`src/rtl/draw_seq.sv`:
```
// -----------------------------------------------------------------------------
// draw_seq -- drawing sequencer and framebuffer write mux
//
// Sits between the screen-clear engine, the line-drawing engine and the VGA
// framebuffer write port. Each engine is held in reset until its turn, then
// released, and its pixel stream is forwarded to the framebuffer. Only one
// engine runs at a time; a pending clear wins over a buffered segment.
//
// Optional feature (compile-time macro): DRAW_WDOG_EN
//   defined   : run phases are bounded by WDOG_CYCLES; on expiry the block
//               returns to IDLE and raises the sticky err flag.
//   undefined : no watchdog, err is tied low, run phases wait for done.
//
// Parameters
//   H_RES, V_RES  visible area; writes at x >= H_RES or y >= V_RES are dropped
//   WDOG_CYCLES   run-phase cycle limit (watchdog build only)
//
// Ports
//   clk, reset                 clock, asynchronous active-high reset
//   clear_req                  one-cycle clear request (merged while pending)
//   seg_valid/seg_ready        segment command handshake (one-deep buffer)
//   seg_x0/x1, seg_y0/y1       segment endpoints (clamped into visible area)
//   seg_color                  segment pixel colour
//   clr_reset, clr_x/y, clr_done   clear engine control / pixel stream
//   ln_reset, ln_x0/x1/y0/y1       line engine control / registered endpoints
//   ln_x/y, ln_done                line engine pixel stream
//   fb_x, fb_y, fb_color, fb_we    framebuffer write port
//   busy                       sequencer active or work pending
//   err                        sticky watchdog expiry flag
// -----------------------------------------------------------------------------
module draw_seq #(
    parameter int H_RES       = 640,
    parameter int V_RES       = 480,
    parameter int WDOG_CYCLES = 400000
) (
    input  logic       clk,
    input  logic       reset,
    input  logic       clear_req,
    input  logic       seg_valid,
    output logic       seg_ready,
    input  logic [9:0] seg_x0,
    input  logic [9:0] seg_x1,
    input  logic [8:0] seg_y0,
    input  logic [8:0] seg_y1,
    input  logic       seg_color,
    output logic       clr_reset,
    input  logic [9:0] clr_x,
    input  logic [8:0] clr_y,
    input  logic       clr_done,
    output logic       ln_reset,
    output logic [9:0] ln_x0,
    output logic [9:0] ln_x1,
    output logic [8:0] ln_y0,
    output logic [8:0] ln_y1,
    input  logic [9:0] ln_x,
    input  logic [8:0] ln_y,
    input  logic       ln_done,
    output logic [9:0] fb_x,
    output logic [8:0] fb_y,
    output logic       fb_color,
    output logic       fb_we,
    output logic       busy,
    output logic       err
);

    typedef enum logic [2:0] {
        IDLE    = 3'd0,
        CLR_ARM = 3'd1,
        CLR_RUN = 3'd2,
        LN_ARM  = 3'd3,
        LN_RUN  = 3'd4
    } state_t;

    localparam logic [9:0] X_MAX = 10'(H_RES - 1);
    localparam logic [8:0] Y_MAX = 9'(V_RES - 1);
    localparam logic [9:0] X_LIM = 10'(H_RES);
    localparam logic [8:0] Y_LIM = 9'(V_RES);

    state_t     state;
    state_t     state_next;
    logic       ln_load;
    logic       wdog_trip;

    logic       buf_full;
    logic [9:0] buf_x0;
    logic [9:0] buf_x1;
    logic [8:0] buf_y0;
    logic [8:0] buf_y1;
    logic       buf_color;
    logic       ln_color;
    logic       clr_pend;
    logic       fb_we_raw;

    // ------------------------------------------------------------------
    // State register
    // ------------------------------------------------------------------
    // NOTE: clocked state uses non-blocking assignments so every register
    // samples the pre-edge values, independent of process ordering.
    always_ff @(posedge clk or posedge reset) begin
        if (reset) state <= IDLE;
        else       state <= state_next;
    end

    // ------------------------------------------------------------------
    // Next-state logic. clear_req is looked at directly in IDLE so that a
    // request lands in CLR_ARM on the very next cycle.
    // ------------------------------------------------------------------
    // NOTE: every output of this block gets a default first; a path that
    // leaves one unassigned would infer a latch.
    always_comb begin
        state_next = state;
        ln_load    = 1'b0;
        unique case (state)
            IDLE: begin
                if (clr_pend || clear_req) begin
                    state_next = CLR_ARM;
                end else if (buf_full) begin
                    state_next = LN_ARM;
                    ln_load    = 1'b1;
                end
            end
            CLR_ARM: state_next = CLR_RUN;
            CLR_RUN: if (clr_done) state_next = IDLE;
            LN_ARM:  state_next = LN_RUN;
            LN_RUN:  if (ln_done) state_next = IDLE;
            default: state_next = IDLE;
        endcase
        if (wdog_trip) state_next = IDLE;
    end

    // Engines are released only during their own run phase.
    assign clr_reset = (state != CLR_RUN);
    assign ln_reset  = (state != LN_RUN);
    assign seg_ready = !buf_full;
    assign busy      = (state != IDLE) || clr_pend || buf_full;

    // ------------------------------------------------------------------
    // Segment buffer, line endpoints and clear request flag.
    // ------------------------------------------------------------------
    // NOTE: these are a handful of flops, not a RAM, so they are reset;
    // a reset must discard any buffered segment.
    always_ff @(posedge clk or posedge reset) begin
        if (reset) begin
            buf_full  <= 1'b0;
            buf_x0    <= '0;
            buf_x1    <= '0;
            buf_y0    <= '0;
            buf_y1    <= '0;
            buf_color <= 1'b0;
            ln_x0     <= '0;
            ln_x1     <= '0;
            ln_y0     <= '0;
            ln_y1     <= '0;
            ln_color  <= 1'b0;
            clr_pend  <= 1'b0;
        end else begin
            if (clear_req)             clr_pend <= 1'b1;
            else if (state == CLR_ARM) clr_pend <= 1'b0;

            // A load always empties the buffer, so it never collides with
            // a capture (capture needs an empty buffer).
            if (ln_load) begin
                ln_x0    <= buf_x0;
                ln_x1    <= buf_x1;
                ln_y0    <= buf_y0;
                ln_y1    <= buf_y1;
                ln_color <= buf_color;
                buf_full <= 1'b0;
            end else if (seg_valid && !buf_full) begin
                buf_x0    <= (seg_x0 > X_MAX) ? X_MAX : seg_x0;
                buf_x1    <= (seg_x1 > X_MAX) ? X_MAX : seg_x1;
                buf_y0    <= (seg_y0 > Y_MAX) ? Y_MAX : seg_y0;
                buf_y1    <= (seg_y1 > Y_MAX) ? Y_MAX : seg_y1;
                buf_color <= seg_color;
                buf_full  <= 1'b1;
            end
        end
    end

    // ------------------------------------------------------------------
    // Framebuffer write mux. The clear engine overshoots to x=H_RES and
    // y=V_RES, so anything outside the visible area is dropped here.
    // ------------------------------------------------------------------
    always_comb begin
        fb_x      = '0;
        fb_y      = '0;
        fb_color  = 1'b0;
        fb_we_raw = 1'b0;
        unique case (state)
            CLR_RUN: begin
                fb_x      = clr_x;
                fb_y      = clr_y;
                fb_we_raw = !clr_done;
            end
            LN_RUN: begin
                fb_x      = ln_x;
                fb_y      = ln_y;
                fb_color  = ln_color;
                fb_we_raw = !ln_done;
            end
            default: ;
        endcase
    end

    assign fb_we = fb_we_raw && (fb_x < X_LIM) && (fb_y < Y_LIM);

    // ------------------------------------------------------------------
    // Optional run-phase watchdog
    // ------------------------------------------------------------------
`ifdef DRAW_WDOG_EN
    localparam int WDOG_W = $clog2(WDOG_CYCLES + 1);

    logic [WDOG_W-1:0] wdog_cnt;
    logic              run_phase;
    logic              run_done;

    assign run_phase = (state == CLR_RUN) || (state == LN_RUN);
    assign run_done  = (state == CLR_RUN) ? clr_done : ln_done;
    // The count holds the number of completed run cycles; the trip fires in
    // the cycle that would complete the WDOG_CYCLES-th one, unless done
    // arrives in that same cycle.
    assign wdog_trip = run_phase && !run_done &&
                       (wdog_cnt == WDOG_W'(WDOG_CYCLES - 1));

    always_ff @(posedge clk or posedge reset) begin
        if (reset) begin
            wdog_cnt <= '0;
            err      <= 1'b0;
        end else begin
            if (state == CLR_ARM || state == LN_ARM) wdog_cnt <= '0;
            else if (run_phase)                      wdog_cnt <= wdog_cnt + 1'b1;
            if (wdog_trip) err <= 1'b1;
        end
    end
`else
    logic unused_wdog;

    assign unused_wdog = (WDOG_CYCLES > 0);
    assign wdog_trip   = 1'b0;
    assign err         = 1'b0;
`endif

endmodule

```
`config.mk`:
```
export PLATFORM = ihp-sg13g2
export DESIGN_NAME = draw_seq
export DESIGN_NICKNAME = d
export VERILOG_FILES = /design/src/rtl/draw_seq.sv
export SDC_FILE = /design/constraint.sdc
export NUM_CORES = 1
export LEC_CHECK = 0
export BUFFER_PORTS_ARGS = -buffer_cell sg13g2_buf_2
export CAP_MARGIN = 0
export CELL_PAD_IN_SITES_DETAIL_PLACEMENT = 0
export CELL_PAD_IN_SITES_GLOBAL_PLACEMENT = 1
export CORE_AREA = 18 18 145 148
export DETAILED_ROUTE_END_ITERATION = 10
export DIE_AREA = 0 0 163 166
export HOLD_SLACK_MARGIN = 0.03
export PLACE_DENSITY_LB_ADDON = 0.05
export SLEW_MARGIN = 20
export SYNTH_ARGS = -nofsm -noshare
export SYNTH_HDL_FRONTEND = slang
export SYNTH_SLANG_ARGS = --single-unit
```
`constraint.sdc`:
```
create_clock -name clk -period 4.5 [get_ports clk]
set_clock_uncertainty 0.1 [all_clocks]
set_input_delay 0.675 -clock clk [delete_from_list [all_inputs] [get_ports clk]]
set_output_delay 0.675 -clock clk [all_outputs]
set_load 0.05 [all_outputs]
```
==> results.yml, run 1 <==
placed_design:
  place.gp.congestion: 0.497
  dp.cells: 493
  place.port_buffers: 145
  dp_hpwl_mm: 10.9
global_route:
  grt_pass1_vias: 3088
  grt_max_degree: 17
  grt_usage_pct: 6.82
  grt-ovfl-total: 0
  antenna_found_initial: 0
  grt_pass1_wl_mm: 21.0
timing:
  fmax_ghz: 0.419
  period_share_pct: 53.0
  maxSlewViolCount: 0
  whs_ns: 0.183
  hold_violations: 0
  drv_fanout: 1
  final.setup.tns_ns: 0
  finalSetupViolCount: 0
  maxSlewHeadroom_pct: 87.0
  rsz0062_at_grt: "no"
  layout_min_cycle_time_ns: 2.39
  tightest_slew_ns: 0.327
cts:
  clockBufferDepth: 2
  clk_latency_ns: 0.34
  hold_buffers: 0
  cts_root_buffer: "buf_4"
  cts_tree: "built"
  clk_pin_slew_worst_paths_ns: 0.03
  cts_resized: 0
  post-cts-setup-buffers: 0
  cts_htree_levels: 4
  clock-sinks: 83
  cts_buffers: 17
setup_path:
  critPathArrivalTime_ns: 1.61
  startpoint_type: "register"
  critPathKind: "register to output pin"
  path_cells: "nor2b_1, and2_1, buf_1, buf_1, a22oi_1, inv_1, buf_2"
  slowest_stage: "dfrbpq_1"
  r2r_slack_ns: 2.85
  cp_max_fo: 8
  endpoint_kind: "output pin"
  cp.required_ns: 3.72
  cpPeakStageDelay_ns: 0.25
  crit_top_cell: "buf_1"
logic_synthesis:
  ys_warn_count: 1
  ys_ff_latch: 83
  syn_nets: 416
  synth.avg_cell_area_um2: 20.3
  syn_area_um2: 6770
  yosysUniqueCellTypes: 27
  syn-instance-count: 333
  ys_dominant_reg_cell: "dfrbpq_1"
  yosysSeqAreaShare_pct: 60.0
die:
  die_w_um: 163
  taps: 0
  die_area_um2: 27100
  start_util_pct: 41.6
  rows: 34
  core_um2: 16300
  die_y_um: 166
  ios: 147
detailed_routing:
  drt-initial-drc-count: 99
  drt_pass1_iterations: 4
  remaining_drc_errors: 0
  ant_nets: 0
  vias: 2797
  wl_mm: 13.7
  wl_per_cell_um: 26.1
  avgViaCountPerCell: 5.35
cells_and_area:
  instances_no_fill: 523
  finalNetCount: 595
  drive_above_1_share_pct: 31.7
  synthToLayoutAreaGrowth_pct: 24.5
  antenna_cells: 0
hold_path:
  hp-class: "register to register"
status:
  status: "finished, violations left"
  violations: "max-fanout violations"
power_and_ir_drop:
  leakagePower_nw: 538
  irDropWorstVdd_uv: 3140
  p_per_area_nw_per_um2: 354
flow_run:
  drv_cap: 0
## critical path: cells and delay by family (launching register included)
family,cells,cell delay [ns]
AO/OA/AOI/OAI,1,0.10
AND/OR/NAND/NOR,2,0.39
flip-flops,1,0.25
buffers and inverters,4,0.55
## registers in the layout, indices dropped and copies added (netlist names)
signal / flops
buf_y1: 9
clr_pend: 1
buf_y0: 9
ln_x0: 10
ln_y1: 9
buf_full: 1
buf_color: 1
buf_x0: 10
ln_x1: 10
ln_color: 1
buf_x1: 10
state: 3
ln_y0: 9
## logic make-up after synthesis
group                  synth area share [%]
AOI/OAI and AO/OA                      9.51
other                                 0.107
muxes                                  12.9
DFF                                    60.0
and+or+nand+nor                        5.73
buffers and inverters                  11.7
## placed cells by master (no fill, tap or decap)
cell      count
mux2_2        1
nor2_1        2
tielo         1
or2_1         1
buf_2       145
nor3_2        1
nand3_1       6
mux2_1       47
buf_4         1
a221oi_1      2
o21ai_1      11
nor2b_2       1
a22oi_1      45
and4_1        1
buf_8        16
and2_1        4
inv_1        95
nand4_1       2
nand2b_1      5
nor3_1        3
or2_2         1
a21oi_1       3
buf_1        31
dfrbpq_1     83
nand2_1       6
nor2b_1       9
## layer usage
layer | track usage (%) | vias up | routed length, um
Metal1 | - | 1545 | -
Metal2 | 16.2 | 1238 | 7210
Metal3 | 11.5 | 14 | 6420
Metal4 | 0 | 0 | 34
Metal5 | 0 | - | 0
## through the flow
stage	area (um^2)	total power, mW	setup slack, ns	utilization (%)
2_1_floorplan	6770	2.28	2.08	-
3_3_place_gp	7970	2.53	2.38	48.9
3_5_place_dp	7970	2.54	2.37	48.9
4_1_cts	8430	3.02	2.09	51.8
5_1_grt	8430	3.13	1.94	51.8
6_report	8430	2.98	2.11	51.8
## power by group
group	switching, mW	internal [mW]	total, mW
sequential	0.114	1.44	1.56
combinational	0.609	0.347	0.956
clock	0.194	0.277	0.471
total	0.916	2.07	2.98
## worst paths after layout
kind,from,to,depth (start not counted)
setup reg to reg,state[2],ln_x0[0],6
max in group asynchronous,reset,buf_y1[3],6
hold / removal,buf_x0[7],buf_x0[7],2
hold reg to reg,buf_x0[7],buf_x0[7],2
setup / recovery,state[2],fb_x[7],7
min in group asynchronous,reset,ln_x1[6],2
## Yosys cell counts (4+ instances only)
| library cell | number | share of area [%] |
|---|---|---|
| dfrbpq_1 | 83 | 60 |
| mux2_1 | 47 | 13 |
| a22oi_1 | 45 | 7.2 |
| inv_1 | 82 | 6.6 |
| nand2_1 | 6 | 0.64 |
| buf_1 | 6 | 0.64 |
| o21ai_1 | 11 | 1.5 |
| nor2b_1 | 9 | 1.2 |
| nand3_1 | 6 | 0.80 |
| buf_16 | 5 | 3.3 |
| nand2b_1 | 5 | 0.67 |
| and2_1 | 4 | 0.54 |
## final cells by class
| type | instances | area (um^2) |
|---|---|---|
| Sequential cell | 83 | 4070 |
| Clock inverter | 13 | 70.8 |
| Clock buffer | 17 | 392 |
| Timing Repair Buffer | 176 | 1540 |
| Fill cell | 948 | 7860 |
| Multi-Input combinational cell | 151 | 1910 |
| Tie cell | 1 | 7.26 |
| Inverter | 82 | 446 |
(Power assumes the default switching activity.)
==> run 2, diff against run 1 <==
- CORE_AREA: 18 18 145 148 -> 18 18 157 160
- DIE_AREA: 0 0 163 166 -> 0 0 175 178
- clock period: 4.5 -> 2 ns (I/O delays scaled with it)
==> run 2 against run 1 <==
The flow still finishes with violations (max-fanout violations). Sequential share of layout area shrank 2.2 points. Global-route usage shrank 0.30 points. Die area grew 15%. Clock power grew to 3.7 times the previous value. Flip-flop and latch count is the same. Setup slack lost 2.0 ns. Largest cell class unchanged.
==> results.yml, run 2 (synthesized netlist as in run 1, its figures left out) <==
setup_path:
  cp_max_fo: 8
  timing.rr.start: "state[0]"
  cp.required_ns: 1.60
  critPathArrivalTime_ns: 1.45
  r2r_slack_ns: 0.51
  startpoint_type: "register"
  critPathKind: "register to output pin"
  reg2reg_to: "ln_y1[4]"
  ff2ff_path_depth: 5
  endpoint_kind: "output pin"
cells_and_area:
  mostFrequentLayoutCells: "buf_2, inv_1, dfrbpq_1"
  instances_no_fill: 527
  antenna_cells: 0
  fillers: 1164
  mostFrequentLayoutCell: "buf_2"
  seq_area_um2: 4070
  finalNetCount: 599
  multi_input_area_um2: 1910
  drive_above_1_share_pct: 32.3
  synthToLayoutAreaGrowth_pct: 30.3
detailed_routing:
  wl_metal3_mm: 7.44
  remaining_drc_errors: 0
  drt-initial-drc-count: 99
  wl_mm: 14.6
  drt_pass1_iterations: 4
  avgViaCountPerCell: 5.43
  wl_metal4_um: 28
  wl_per_cell_um: 27.7
  vias: 2862
  metal2Wirelength_mm: 7.14
  ant_nets: 0
placed_design:
  place.gp.congestion: 0.562
  dp.cells: 497
  place_ws_ns: 0.461
  place.port_buffers: 145
  dp_hpwl_mm: 11.8
die:
  core_um2: 19400
  rows: 37
  die_area_um2: 31200
  die_w_um: 175
  ios: 147
  taps: 0
  die_y_um: 178
  start_util_pct: 34.9
timing:
  layout_min_cycle_time_ns: 1.85
  setup_ws_ns: 0.150
  hold_violations: 0
  finalSetupViolCount: 0
  tightest_slew_ns: 0.345
  whs_ns: 0.0669
  drv_fanout: 1
  period_share_pct: 92.5
  maxSlewViolCount: 0
  final.setup.tns_ns: 0
  rsz0062_at_grt: "no"
  fmax_ghz: 0.541
  maxSlewHeadroom_pct: 86.2
cts:
  post-cts-setup-buffers: 0
  clk_latency_ns: 0.30
  cts_tree: "built"
  cts_resized: 0
  cts_root_buffer: "buf_8"
  clock-sinks: 83
  hold_buffers: 0
  clk_pin_slew_worst_paths_ns: 0.03
  clockBufferDepth: 2
  cts_htree_levels: 4
  cts_buffers: 17
power_and_ir_drop:
  p_per_area_nw_per_um2: 840
  finalPower_mw: 7.41
  leakagePower_nw: 720
  irDropWorstVdd_uv: 7420
global_route:
  grt_usage_pct: 6.52
  grt_pass1_vias: 3192
  grt_max_degree: 17
  antenna_found_initial: 0
  grt-ovfl-total: 0
  grt_pass1_wl_mm: 22.5
hold_path:
  hp-class: "input port to register"
  hold_end: "buf_x0[3]"
  worstHoldPathCells: 3
  hp-start: "seg_x0[3]"
status:
  status: "finished, violations left"
  violations: "max-fanout violations"
flow_run:
  drv_cap: 0
==> run 2: cell types whose count changed in the layout (fill, tap and decap cells not counted), sizes merged <==
cell  previous run  this run
buf            193       197
==> run 2: cell type report <==
cell class                      instances  share of cell area, %
Clock inverter                         13                  0.802
Multi-Input combinational cell        151                   21.6
Sequential cell                        83                   46.1
Tie cell                                1                 0.0823
Inverter                               82                   5.08
Clock buffer                           17                   8.49
Timing Repair Buffer                  180                   17.8
==> run 2: routing by layer <==
layer   GRT usage [%]  share of wire [%]
Metal4              0               0.19
Metal3           11.4                 51
Metal5              0              0.027
Metal2           15.1                 49
==> run 2: worst max-delay path, cell delays in order, from the launching register on <==
cell and delay [ns]:
dfrbpq_1 0.22, nor2b_2 0.17, buf_1 0.14, and2_1 0.15, buf_1 0.18, a22oi_1 0.10, inv_1 0.05, buf_2 0.14
==> run 2: how the worst max path moves through the flow <==
stage	endpoint	from	slack, ns	cells past startpoint
2_1_floorplan	fb_we	state[0]	0.26	7
4_1_cts	fb_x[6]	state[1]	0.14	7
3_3_place_gp	ln_y1[4]	state[0]	0.49	5
3_5_place_dp	fb_x[6]	state[1]	0.46	7
5_1_grt	fb_x[6]	state[1]	0.02	7
6_report	fb_x[7]	state[1]	0.15	7
==> run 2: where the power goes <==
| part | switching (mW) | total [mW] | internal [mW] |
|---|---|---|---|
| logic | 1.37 | 2.16 | 0.785 |
| clock network | 0.537 | 1.75 | 1.22 |
| registers | 0.255 | 3.51 | 3.25 |
| total | 2.16 | 7.41 | 5.25 |
==> run 2: through the flow <==
stage | util [%] | cell area (um^2)
6_report | 45.5 | 8820
3_5_place_dp | 41.3 | 8000
2_1_floorplan | - | 6770
3_3_place_gp | 41.3 | 8000
5_1_grt | 45.5 | 8820
4_1_cts | 45.5 | 8820
==> run 3, diff against run 2 <==
- MAX_ROUTING_LAYER: default -> Metal4
- SLEW_MARGIN: 20 -> 0
==> run 3 against run 2 <==
The flow still finishes with violations (max-fanout violations). Critical path depth unchanged. Utilization unchanged. Sequential power about the same. Critical endpoint is now fb_x[3]. Final cell count unchanged. Global-route usage up 2.6 points. Largest power group unchanged.
==> results.yml, run 3 (synthesized netlist as in run 1, its figures left out) <==
global_route:
  grt_usage_pct: 9.12
  antenna_found_initial: 0
  grt_pass1_wl_mm: 22.5
  grt_pass1_vias: 3221
  grt-ovfl-total: 0
  grt_max_degree: 17
die:
  die_y_um: 178
  die_area_um2: 31200
  ios: 147
  die_w_um: 175
  start_util_pct: 34.9
  taps: 0
  core_um2: 19400
  rows: 37
timing:
  maxSlewHeadroom_pct: 86.3
  final.setup.tns_ns: 0
  finalSetupViolCount: 0
  drv_fanout: 1
  tightest_slew_ns: 0.343
  period_share_pct: 92.8
  rsz0062_at_grt: "no"
  fmax_ghz: 0.539
  maxSlewViolCount: 0
  hold_violations: 0
  whs_ns: 0.0670
  layout_min_cycle_time_ns: 1.86
setup_path:
  cp_max_fo: 8
  endpoint_kind: "output pin"
  cp.required_ns: 1.60
  startpoint_type: "register"
  critPathArrivalTime_ns: 1.46
  critPathKind: "register to output pin"
placed_design:
  dp_hpwl_mm: 11.8
  dp.cells: 497
  dpl_cell_area_um2: 8000
  place.gp.congestion: 0.712
  place.port_buffers: 145
detailed_routing:
  ant_nets: 0
  remaining_drc_errors: 0
  metal2Wirelength_mm: 7.14
  vias: 2851
  drt_pass1_iterations: 4
  wl_mm: 14.6
  avgViaCountPerCell: 5.41
  wl_metal3_mm: 7.41
  wl_per_cell_um: 27.6
  drt-initial-drc-count: 110
  wl_metal4_um: 10
  routed.top_layer: "Metal4"
cells_and_area:
  mostFrequentLayoutCell: "buf_2"
  fillers: 1164
  synthToLayoutAreaGrowth_pct: 30.3
  antenna_cells: 0
  mostFrequentLayoutCells: "buf_2, inv_1, dfrbpq_1"
  instances_no_fill: 527
  finalNetCount: 599
  final_area_um2: 8820
  drive_above_1_share_pct: 32.3
power_and_ir_drop:
  leakagePower_nw: 720
  netSwitchingFraction_pct: 29.1
  p_seq_share_pct: 47.3
  finalPower_mw: 7.41
  p_per_area_nw_per_um2: 840
  clockPowerShare_pct: 23.6
  pwr-share-comb_pct: 29.1
  p_sw_mw: 2.16
  irDropWorstVdd_uv: 7400
  p_int_mw: 5.25
cts:
  cts_tree: "built"
  clk_pin_slew_worst_paths_ns: 0.03
  clockBufferDepth: 2
  cts_resized: 0
  cts_root_buffer: "buf_8"
  clock-sinks: 83
  clk_latency_ns: 0.29
  hold_buffers: 0
  post-cts-setup-buffers: 0
  cts_buffers: 17
  cts_htree_levels: 4
status:
  violations: "max-fanout violations"
  status: "finished, violations left"
flow_run:
  drv_cap: 0
hold_path:
  hp-class: "input port to register"
[run 3: cell counts in the layout (fill, tap and decap cells not counted)]
Identical to the previous run, type by type.
[run 3: final cells by class]
class | instances | area [um^2] | area share, %
clock buffers | 17 | 749 | 8.49
flip-flops and latches | 83 | 4070 | 46.1
clock inverters | 13 | 70.8 | 0.802
tie cells | 1 | 7.26 | 0.0823
repair buffers | 180 | 1570 | 17.8
inverters | 82 | 448 | 5.08
multi-input cells | 151 | 1910 | 21.6
[run 3: path summary, 6_finish.rpt]
| check | to | cells after the start | slack [ns] | startpoint |
|---|---|---|---|---|
| max | fb_x[3] | 7 | 0.14 | state[1] |
| min | buf_x0[1] | 3 | 0.07 | seg_x0[1] |
| max reg2reg | ln_y0[1] | 5 | 0.52 | state[0] |
| min reg2reg | buf_x1[7] | 2 | 0.18 | buf_x1[7] |
| max in group asynchronous | buf_y0[4] | 4 | 1.05 | reset |
| min in group asynchronous | buf_x0[7] | 2 | 0.18 | reset |
[run 3: power by group through the flow]
stage | clock (mW) | sequential, mW | combinational, mW
after floorplan | 0 | 4.03 | 1.09
after global placement | 0 | 3.53 | 2.17
after detailed placement | 0 | 3.54 | 2.18
after CTS | 1.78 | 3.52 | 2.19
after global routing | 1.86 | 3.59 | 2.33
final | 1.75 | 3.51 | 2.15
[run 3: routing by layer]
layer   vias to the layer above  track usage (%)
Metal1                     1543                -
Metal2                     1302             15.3
Metal4                        0                0
Metal3                        6             11.3
Metal5                        -                -
[run 3: metrics by stage]
step                      utilization, %  setup slack (ns)
after CTS                           45.5             0.142
after global placement              41.3             0.491
after floorplan                        -             0.264
after global routing                45.5            0.0205
final                               45.5             0.144
after detailed placement            41.3             0.461
[run 3: critical path: stages (launching register included)]
cell	delay, ns
dfrbpq_1	0.22
nor2b_2	0.18
buf_1	0.14
and2_1	0.16
buf_1	0.19
a22oi_1	0.10
inv_1	0.04
buf_2	0.14
